`src/rtl/axi_sram_slave.sv`:
```
// -----------------------------------------------------------------------------
// axi_sram_slave
//   AXI4 responder that puts one AXI slave port in front of a single-port
//   synchronous SRAM macro. Only 32-bit INCR bursts of 1..16 beats are
//   supported, so size and burst type are not ported.
//
// Ports
//   clk, rst                     clock, asynchronous active-high reset
//   AR*  / R*                    read address / read data channels
//   AW*  / W*  / B*              write address / write data / write response
//   CEB, WEB, A, DI, DO          SRAM macro interface (active-low enables;
//                                DO is valid the cycle after a read access)
// -----------------------------------------------------------------------------
module axi_sram_slave #(
  parameter int ID_W   = 8,
  parameter int ADDR_W = 14
) (
  input  logic              clk,
  input  logic              rst,
  // read address
  input  logic [ID_W-1:0]   ARID,
  input  logic [31:0]       ARADDR,
  input  logic [3:0]        ARLEN,
  input  logic              ARVALID,
  output logic              ARREADY,
  // read data
  output logic [ID_W-1:0]   RID,
  output logic [31:0]       RDATA,
  output logic [1:0]        RRESP,
  output logic              RLAST,
  output logic              RVALID,
  input  logic              RREADY,
  // write address
  input  logic [ID_W-1:0]   AWID,
  input  logic [31:0]       AWADDR,
  input  logic [3:0]        AWLEN,
  input  logic              AWVALID,
  output logic              AWREADY,
  // write data
  input  logic [31:0]       WDATA,
  input  logic [3:0]        WSTRB,
  input  logic              WLAST,
  input  logic              WVALID,
  output logic              WREADY,
  // write response
  output logic [ID_W-1:0]   BID,
  output logic [1:0]        BRESP,
  output logic              BVALID,
  input  logic              BREADY,
  // SRAM macro
  output logic              CEB,
  output logic [3:0]        WEB,
  output logic [ADDR_W-1:0] A,
  output logic [31:0]       DI,
  input  logic [31:0]       DO
);

  typedef enum logic [5:0] {
    S_IDLE  = 6'b000001,
    S_RADDR = 6'b000010,
    S_RWAIT = 6'b000100,
    S_RDATA = 6'b001000,
    S_WDATA = 6'b010000,
    S_WRESP = 6'b100000
  } state_t;

  state_t              state, state_n;
  logic [3:0]          cnt, cnt_n;
  logic [3:0]          len, len_n;
  logic [ADDR_W-1:0]   addr, addr_n;
  logic [ID_W-1:0]     id, id_n;
  logic                err, err_n;
  logic [31:0]         rdata_q;
  logic [ADDR_W-1:0]   a_hold;
  logic [31:0]         di_hold;

  logic                access;
  logic [3:0]          web_c;
  logic [ADDR_W-1:0]   a_c;
  logic [31:0]         di_c;
  logic                last;

  // Byte-offset and upper address bits are ignored by design.
  logic unused_addr_bits;
  assign unused_addr_bits = ^{ARADDR[31:ADDR_W+2], ARADDR[1:0],
                              AWADDR[31:ADDR_W+2], AWADDR[1:0]};

  assign last = (cnt == len);

  // NOTE: every combinational output gets a default before the case so no
  // path leaves a variable unassigned, which would otherwise infer a latch.
  always_comb begin
    state_n = state;
    cnt_n   = cnt;
    len_n   = len;
    addr_n  = addr;
    id_n    = id;
    err_n   = err;
    ARREADY = 1'b0;
    AWREADY = 1'b0;
    RVALID  = 1'b0;
    WREADY  = 1'b0;
    BVALID  = 1'b0;
    access  = 1'b0;
    web_c   = 4'hF;
    a_c     = a_hold;   // A and DI keep their last driven values when idle
    di_c    = di_hold;

    if (!rst) begin
      unique case (state)
        S_IDLE: begin
          AWREADY = 1'b1;
          ARREADY = !AWVALID;           // write wins a simultaneous request
          if (AWVALID) begin
            id_n    = AWID;
            addr_n  = AWADDR[ADDR_W+1:2];
            len_n   = AWLEN;
            cnt_n   = '0;
            err_n   = 1'b0;
            state_n = S_WDATA;
          end else if (ARVALID) begin
            // First read is issued in the handshake cycle itself.
            access  = 1'b1;
            a_c     = ARADDR[ADDR_W+1:2];
            id_n    = ARID;
            addr_n  = ARADDR[ADDR_W+1:2] + 1'b1;
            len_n   = ARLEN;
            cnt_n   = '0;
            state_n = S_RWAIT;
          end
        end
        S_RADDR: begin
          access  = 1'b1;
          a_c     = addr;
          addr_n  = addr + 1'b1;
          state_n = S_RWAIT;
        end
        S_RWAIT: state_n = S_RDATA;
        S_RDATA: begin
          RVALID = 1'b1;
          if (RREADY) begin
            if (last) begin
              state_n = S_IDLE;
            end else begin
              cnt_n   = cnt + 1'b1;
              state_n = S_RADDR;
            end
          end
        end
        S_WDATA: begin
          WREADY = 1'b1;
          if (WVALID) begin
            access = 1'b1;
            web_c  = ~WSTRB;
            a_c    = addr;
            di_c   = WDATA;
            addr_n = addr + 1'b1;
            // Our beat count is authoritative; a misplaced WLAST only flags.
            if (WLAST != last) err_n = 1'b1;
            if (last) state_n = S_WRESP;
            else      cnt_n   = cnt + 1'b1;
          end
        end
        S_WRESP: begin
          BVALID = 1'b1;
          if (BREADY) state_n = S_IDLE;
        end
        default: state_n = S_IDLE;
      endcase
    end
  end

  // NOTE: sequential state uses non-blocking assignments so every register
  // samples pre-edge values regardless of statement order.
  always_ff @(posedge clk or posedge rst) begin
    if (rst) begin
      state   <= S_IDLE;
      cnt     <= '0;
      len     <= '0;
      addr    <= '0;
      id      <= '0;
      err     <= 1'b0;
      rdata_q <= '0;
      a_hold  <= '0;
      di_hold <= '0;
    end else begin
      state   <= state_n;
      cnt     <= cnt_n;
      len     <= len_n;
      addr    <= addr_n;
      id      <= id_n;
      err     <= err_n;
      a_hold  <= a_c;
      di_hold <= di_c;
      if (state == S_RWAIT) rdata_q <= DO;
    end
  end

  assign RID   = id;
  assign RDATA = rdata_q;
  assign RRESP = 2'b00;
  assign RLAST = (state == S_RDATA) && last && !rst;
  assign BID   = id;
  assign BRESP = (state == S_WRESP && err) ? 2'b10 : 2'b00;
  assign CEB   = !access;
  assign WEB   = web_c;
  assign A     = a_c;
  assign DI    = di_c;

endmodule

```
`config.mk`:
```
export PLATFORM = ihp-sg13g2
export DESIGN_NAME = axi_sram_slave
export DESIGN_NICKNAME = d
export VERILOG_FILES = /design/src/rtl/axi_sram_slave.sv
export SDC_FILE = /design/constraint.sdc
export NUM_CORES = 1
export LEC_CHECK = 0
export BUFFER_PORTS_ARGS = -buffer_cell sg13g2_buf_4
export CORE_MARGIN = 24
export CORE_UTILIZATION = 40
export DETAILED_ROUTE_END_ITERATION = 16
export HOLD_SLACK_MARGIN = 0.05
export PLACE_DENSITY_LB_ADDON = 0.08
export SKIP_LAST_GASP = 1
export SYNTH_ARGS = -nofsm -noshare
export SYNTH_HDL_FRONTEND = slang
export SYNTH_SLANG_ARGS = --single-unit
```
`constraint.sdc`:
```
create_clock -name clk -period 8.2 [get_ports clk]
set_input_delay 1.23 -clock clk [delete_from_list [all_inputs] [get_ports clk]]
set_output_delay 1.23 -clock clk [all_outputs]
set_load 0.01 [all_outputs]
```
==> metrics.csv, run 1 <==
stage,metric,value,unit
floorplan,start_util,41.7,%
cts,htree_levels,5,
detailed_routing,wl_metal4,239,um
detailed_routing,finalWirelength,25900,um
critical_path,cp.required,6.97,ns
timing,fin_tns_setup,0,ns
critical_path,crit_chain,buf_4 > inv_1 > nor3_1 > buf_1 > buf_1 > buf_1 > mux2_1 > buf_4,
critical_path,critPathArrivalTime,2.96,ns
hold_path,hp-class,reg -> reg,
critical_path,startpoint_type,input port,
critical_path,critPathMaxFanout,8,
timing,worstMarginPinSlew,0.609,ns
detailed_routing,firstDrtPassIters,4,
floorplan,ios,273,
detailed_routing,drt_iter0_markers,217,
critical_path,cp_common_cell,buf_1,
logic_synthesis,ys_types,38,
timing,max_freq,239,MHz
logic_synthesis,synthCells,546,
job,cap_violations,0,
logic_synthesis,ys.flop_type,dfrbpq_1,
cts,cts_inserted_buffers,49,
global_route,grt_pass1_wl,38900,um
logic_synthesis,yosys_register_bits,115,
detailed_routing,vias,4781,
cts,cts_tree,built,
layout,layout-drive-gt1-share,34.7,%
floorplan,rows,41,
power_and_ir_drop,power_density,184,mW/mm^2
timing,setup_viol,0,
global_route,grt_max_degree,17,
detailed_routing,drcViolationCount,0,
run_status,failed_checks,fanout limit,
timing,drv_fanout,1,
hold_path,whs_path_depth,2,
timing,min_period,4.19,ns
detailed_routing,vias_per_cell,5.66,
critical_path,cp_slowest_cell,nor3_1,
cts,cts.clk_slew.worst_paths,0.03,ns
placement,gp_congestion,0.587,
timing,final_max_slew_viol_count,0,
cts,clk_latency,0.37,ns
power_and_ir_drop,p_leak,754,nW
timing,hold_viol_final,0,
global_route,grt_pass1_vias,5298,
floorplan,dieArea,0.0437,sq mm
run_status,outcome,"complete, but fails checks",
timing,slew_headroom,75.7,%
critical_path,worstSetupPathType,in -> out,
cts,ctsResizeCount,0,
logic_synthesis,syn_area,0.0104,sq mm
critical_path,r2r_cells,7,
power_and_ir_drop,peakVddDrop,2.85,mV
placement,io_buffers,233,
floorplan,nWellTaps,0,
critical_path,endpoint_kind,primary output,
logic_synthesis,yosys_warnings,1,
detailed_routing,wl_per_cell,30.7,um
global_route,grt-ovfl-total,0,
critical_path,critPathMaxStageDelay,0.49,ns
floorplan,core,0.0249,sq mm
timing,min_period_over_period,51.1,%
detailed_routing,drt-metal2-wl,13100,um
layout,mostFrequentLayoutCells,"buf_4 (233), dfrbpq_1 (115), mux2_1 (71)",
global_route,antenna_found_initial,0,
timing,hold_ws,0.300,ns
layout,synthToLayoutAreaGrowth,46.2,%
cts,cts.path.max_buffers,3,
layout,antenna_cells,0,
detailed_routing,routed-wl-metal3,12600,um
layout,layout.nets,997,
layout,fillers,1247,
critical_path,r2r_slack,5.95,ns
logic_synthesis,avgSynthCellArea,19.0,sq um
cts,root_buffer,buf_8,
floorplan,die_w,209,um
floorplan,die_h,209,um
cts,cts_sinks,115,
logic_synthesis,seq_area_frac_synth,54.2,%
detailed_routing,final_antenna_net_count,0,
layout,final_common_cell,buf_4,
cts,post_cts.repair.setup_buffers,0,
timing,finalClockSkew,0.0114,ns
timing,rsz0062_at_grt,no,
cts,ctsHoldBuffers,0,
placement,hpwlAfterDp,21000,um
global_route,track_usage,7.83,%
## registers in the layout, indices dropped and copies added, names as in the netlist, 4 cells and up
name / count
state: 6
cnt: 4
di_hold: 32
len: 4
BID: 8
a_hold: 14
addr: 14
RDATA: 32
## critical path: cells and delay by family
kind | cells | cell delay (ns)
buffers and inverters | 6 | 1.02
muxes | 1 | 0.22
and+or+nand+nor | 1 | 0.49
## cells in the mapped netlist (2+ instances only)
master | instances | area share [%]
and3_1 | 2 | 0.24
mux2_1 | 71 | 12
nand4_1 | 4 | 0.42
and2_1 | 26 | 2.3
a22oi_1 | 20 | 2.1
xor2_1 | 8 | 1.1
buf_1 | 25 | 1.7
or2_1 | 3 | 0.26
a21o_1 | 4 | 0.49
nand2b_1 | 6 | 0.52
xnor2_1 | 15 | 2.1
nand3_1 | 8 | 0.70
o21ai_1 | 32 | 2.8
a221oi_1 | 4 | 0.56
nor3_1 | 9 | 0.79
buf_2 | 16 | 1.4
nand2_1 | 50 | 3.5
dfrbpq_1 | 115 | 54
buf_8 | 3 | 0.68
or4_1 | 3 | 0.42
or2_2 | 2 | 0.21
a21oi_2 | 2 | 0.28
nor2b_1 | 9 | 0.79
nor4_1 | 4 | 0.42
buf_16 | 2 | 0.87
buf_4 | 3 | 0.42
inv_1 | 17 | 0.89
nor4_2 | 3 | 0.63
nor2_1 | 33 | 2.3
or3_1 | 2 | 0.24
a21oi_1 | 38 | 3.3
## power by group
group / switching [mW] / internal [mW] / total [mW]
clock network: 0.227 / 0.582 / 0.809
registers: 0.0925 / 1.11 / 1.21
logic: 0.343 / 0.437 / 0.780
## layout make-up
| class | count | area, sq um | share of cell area [%] |
|---|---|---|---|
| flip-flops and latches | 115 | 5630 | 37.1 |
| multi-input cells | 364 | 4120 | 27.1 |
| repair buffers | 283 | 3740 | 24.7 |
| clock buffers | 49 | 1500 | 9.90 |
| inverters | 17 | 92.5 | 0.609 |
| clock inverters | 13 | 70.8 | 0.466 |
| tie cells | 3 | 21.8 | 0.143 |
## final timing paths
check / from / endpoint
min: a_hold[6] / a_hold[6]
max in group asynchronous: rst / RDATA[20]
min reg2reg: a_hold[6] / a_hold[6]
max: WVALID / DI[17]
max reg2reg: state[1] / di_hold[20]
min in group asynchronous: rst / cnt[2]
## cells by family after synthesis
kind of cell	after synthesis	synth area share [%]
AOI/OAI and AO/OA	100	9.53
xor gates and xnor gates	23	3.21
buffers and inverters	66	6.01
DFF	115	54.2
muxes	71	12.4
other	1	0.0699
and+or+nand+nor	170	14.5
## per-stage QoR
stage	instance area (sq um)	power, mW	worst slack (ns)	cells	util, %
floorplan	10400	1.62	3.66	548	-
global placement	13600	1.99	3.97	782	54.6
detailed placement	13600	2.00	3.95	782	54.6
CTS	15200	2.82	3.96	844	60.9
global route	15200	2.93	3.85	844	60.9
finish	15200	2.80	4.01	844	60.9
## routing by layer
| layer | vias up | GRT usage (%) | share of wire [%] |
|---|---|---|---|
| Metal2 | 2190 | 18.3 | 51 |
| Metal1 | 2544 | - | - |
| Metal3 | 47 | 13.5 | 49 |
| Metal5 | - | 0 | 0 |
| Metal4 | 0 | 0 | 0.92 |
Note: power is estimated with default switching activity, not from simulation.
==> run 2, diff against run 1 <==
clock period = 3.7 ns   (was 8.2 ns; I/O delays follow)
==> run 2 against run 1 <==
The run still ends with fanout limit unresolved. Die area unchanged. Clock power rose by 120%. Final cell count increased by 0.24%. Routed wire length increased by 1.2%. Register-to-register slack worse by 4.2 ns. First-iteration DRC count shrank 11%. Critical path type is now reg -> out. Largest power group unchanged. Clock skew is 0.0056 ns lower. Core utilization is 0.087 points higher.
==> metrics.csv, run 2 (synthesis gave the netlist of run 1 again) <==
stage,metric,value,unit
placement,gp_congestion,0.585,
power_and_ir_drop,netSwitchingPower,1.47,mW
cts,clk_latency,0.36,ns
global_route,grt_max_degree,17,
run_status,outcome,"complete, but fails checks",
hold_path,hp-class,reg -> reg,
floorplan,die_w,209,um
cts,cts.clk_slew.worst_paths,0.02,ns
detailed_routing,wl_per_cell,31.0,um
layout,layout.nets,999,
timing,final_max_slew_viol_count,0,
cts,htree_levels,5,
power_and_ir_drop,power_density,408,mW/mm^2
job,cap_violations,0,
floorplan,die_h,209,um
timing,hold_viol_final,0,
timing,min_period_over_period,77.0,%
power_and_ir_drop,p_leak,749,nW
layout,antenna_cells,0,
detailed_routing,finalWirelength,26200,um
cts,ctsResizeCount,0,
layout,layout-drive-gt1-share,34.8,%
cts,cts.path.max_buffers,3,
floorplan,core,0.0249,sq mm
layout,final_common_cell,buf_4,
floorplan,rows,41,
layout,mostFrequentLayoutCells,"buf_4 (234), dfrbpq_1 (115), mux2_1 (71)",
global_route,grt_pass1_wl,39500,um
cts,cts_sinks,115,
critical_path,timing.rr.start,state[3],
placement,io_buffers,233,
floorplan,nWellTaps,0,
critical_path,crit_start,state[3],
detailed_routing,final_antenna_net_count,0,
placement,hpwlAfterDp,21200,um
critical_path,critPathArrivalTime,2.29,ns
detailed_routing,drt_iter0_markers,193,
global_route,antenna_found_initial,0,
detailed_routing,vias,4815,
detailed_routing,firstDrtPassIters,4,
cts,ctsHoldBuffers,0,
power_and_ir_drop,peakVddDrop,4.59,mV
run_status,failed_checks,fanout limit,
cts,cts_inserted_buffers,49,
power_and_ir_drop,p_clk_share,28.9,%
critical_path,worstSetupPathType,reg -> out,
power_and_ir_drop,comb_power_share,27.9,%
cts,cts_tree,built,
detailed_routing,vias_per_cell,5.69,
critical_path,startpoint_type,register,
timing,max_freq,351,MHz
detailed_routing,drcViolationCount,0,
floorplan,ios,273,
power_and_ir_drop,switching_share,23.7,%
timing,rsz0062_at_grt,no,
timing,drv_fanout,1,
global_route,track_usage,7.97,%
cts,post_cts.repair.setup_buffers,0,
critical_path,r2r_cells,7,
timing,worstMarginPinSlew,0.523,ns
hold_path,whs_path_depth,2,
floorplan,start_util,41.7,%
hold_path,min_from,err,
floorplan,dieArea,0.0437,sq mm
timing,slew_headroom,79.2,%
global_route,grt-ovfl-total,0,
timing,min_period,2.85,ns
critical_path,critPathMaxFanout,8,
power_and_ir_drop,p_int,4.73,mW
cts,root_buffer,buf_8,
timing,setup_viol,0,
global_route,grt_pass1_vias,5322,
critical_path,cp.required,3.14,ns
timing,finalClockSkew,0.00581,ns
layout,final_util,61.0,%
power_and_ir_drop,p_seq_share,43.2,%
timing,fin_tns_setup,0,ns
layout,synthToLayoutAreaGrowth,46.5,%
critical_path,endpoint_kind,primary output,
## run 2: final cells by class
type                            count  area [sq um]
Timing Repair Buffer              285          3770
Fill cell                        1243          9710
Inverter                           17          92.5
Sequential cell                   115          5630
Multi-Input combinational cell    364          4120
Clock inverter                     13          70.8
Tie cell                            3          21.8
Clock buffer                       49          1500
## run 2: critical path, stage by stage (launching register included)
cell and delay (ns):
dfrbpq_1 0.19, buf_1 0.14, or2_2 0.18, or3_1 0.18, nor3_1 0.42, buf_4 0.27
buf_1 0.23, mux2_1 0.23, buf_4 0.09
## run 2: through the flow
| step | power (mW) | instances | worst slack, ns | cell area, sq um | hold WS, ns |
|---|---|---|---|---|---|
| finish | 6.20 | 846 | 0.850 | 15200 | 0.294 |
| global route | 6.50 | 846 | 0.667 | 15200 | 0.307 |
| CTS | 6.25 | 846 | 0.816 | 15200 | 0.296 |
| detailed placement | 4.43 | 784 | 1.22 | 13600 | 0.289 |
| global placement | 4.40 | 784 | 1.23 | 13600 | 0.286 |
| floorplan | 3.59 | 548 | 0.288 | 10400 | 0.269 |
## run 2: worst paths after layout
check / to / slack (ns)
setup / recovery: DI[2] / 0.85
hold / removal: err / 0.29
setup reg to reg: di_hold[21] / 1.73
hold reg to reg: err / 0.29
max in group asynchronous: di_hold[21] / 2.05
min in group asynchronous: state[1] / 0.64
## run 2: metal layers
metal | vias to the layer above | share of wire [%] | wire, um | global-route usage, %
Metal5 | - | 0 | 0 | 0
Metal4 | 0 | 0.94 | 246 | 0
Metal3 | 61 | 49 | 12800 | 14.0
Metal2 | 2209 | 50 | 13200 | 18.2
Metal1 | 2545 | - | - | -
## run 2: power groups by stage
stage / logic, mW / registers (mW) / clock network, mW
6_report: 1.73 / 2.68 / 1.79
3_3_place_gp: 1.73 / 2.67 / 0
4_1_cts: 1.76 / 2.68 / 1.81
2_1_floorplan: 0.925 / 2.67 / 0
5_1_grt: 1.89 / 2.72 / 1.89
3_5_place_dp: 1.74 / 2.69 / 0
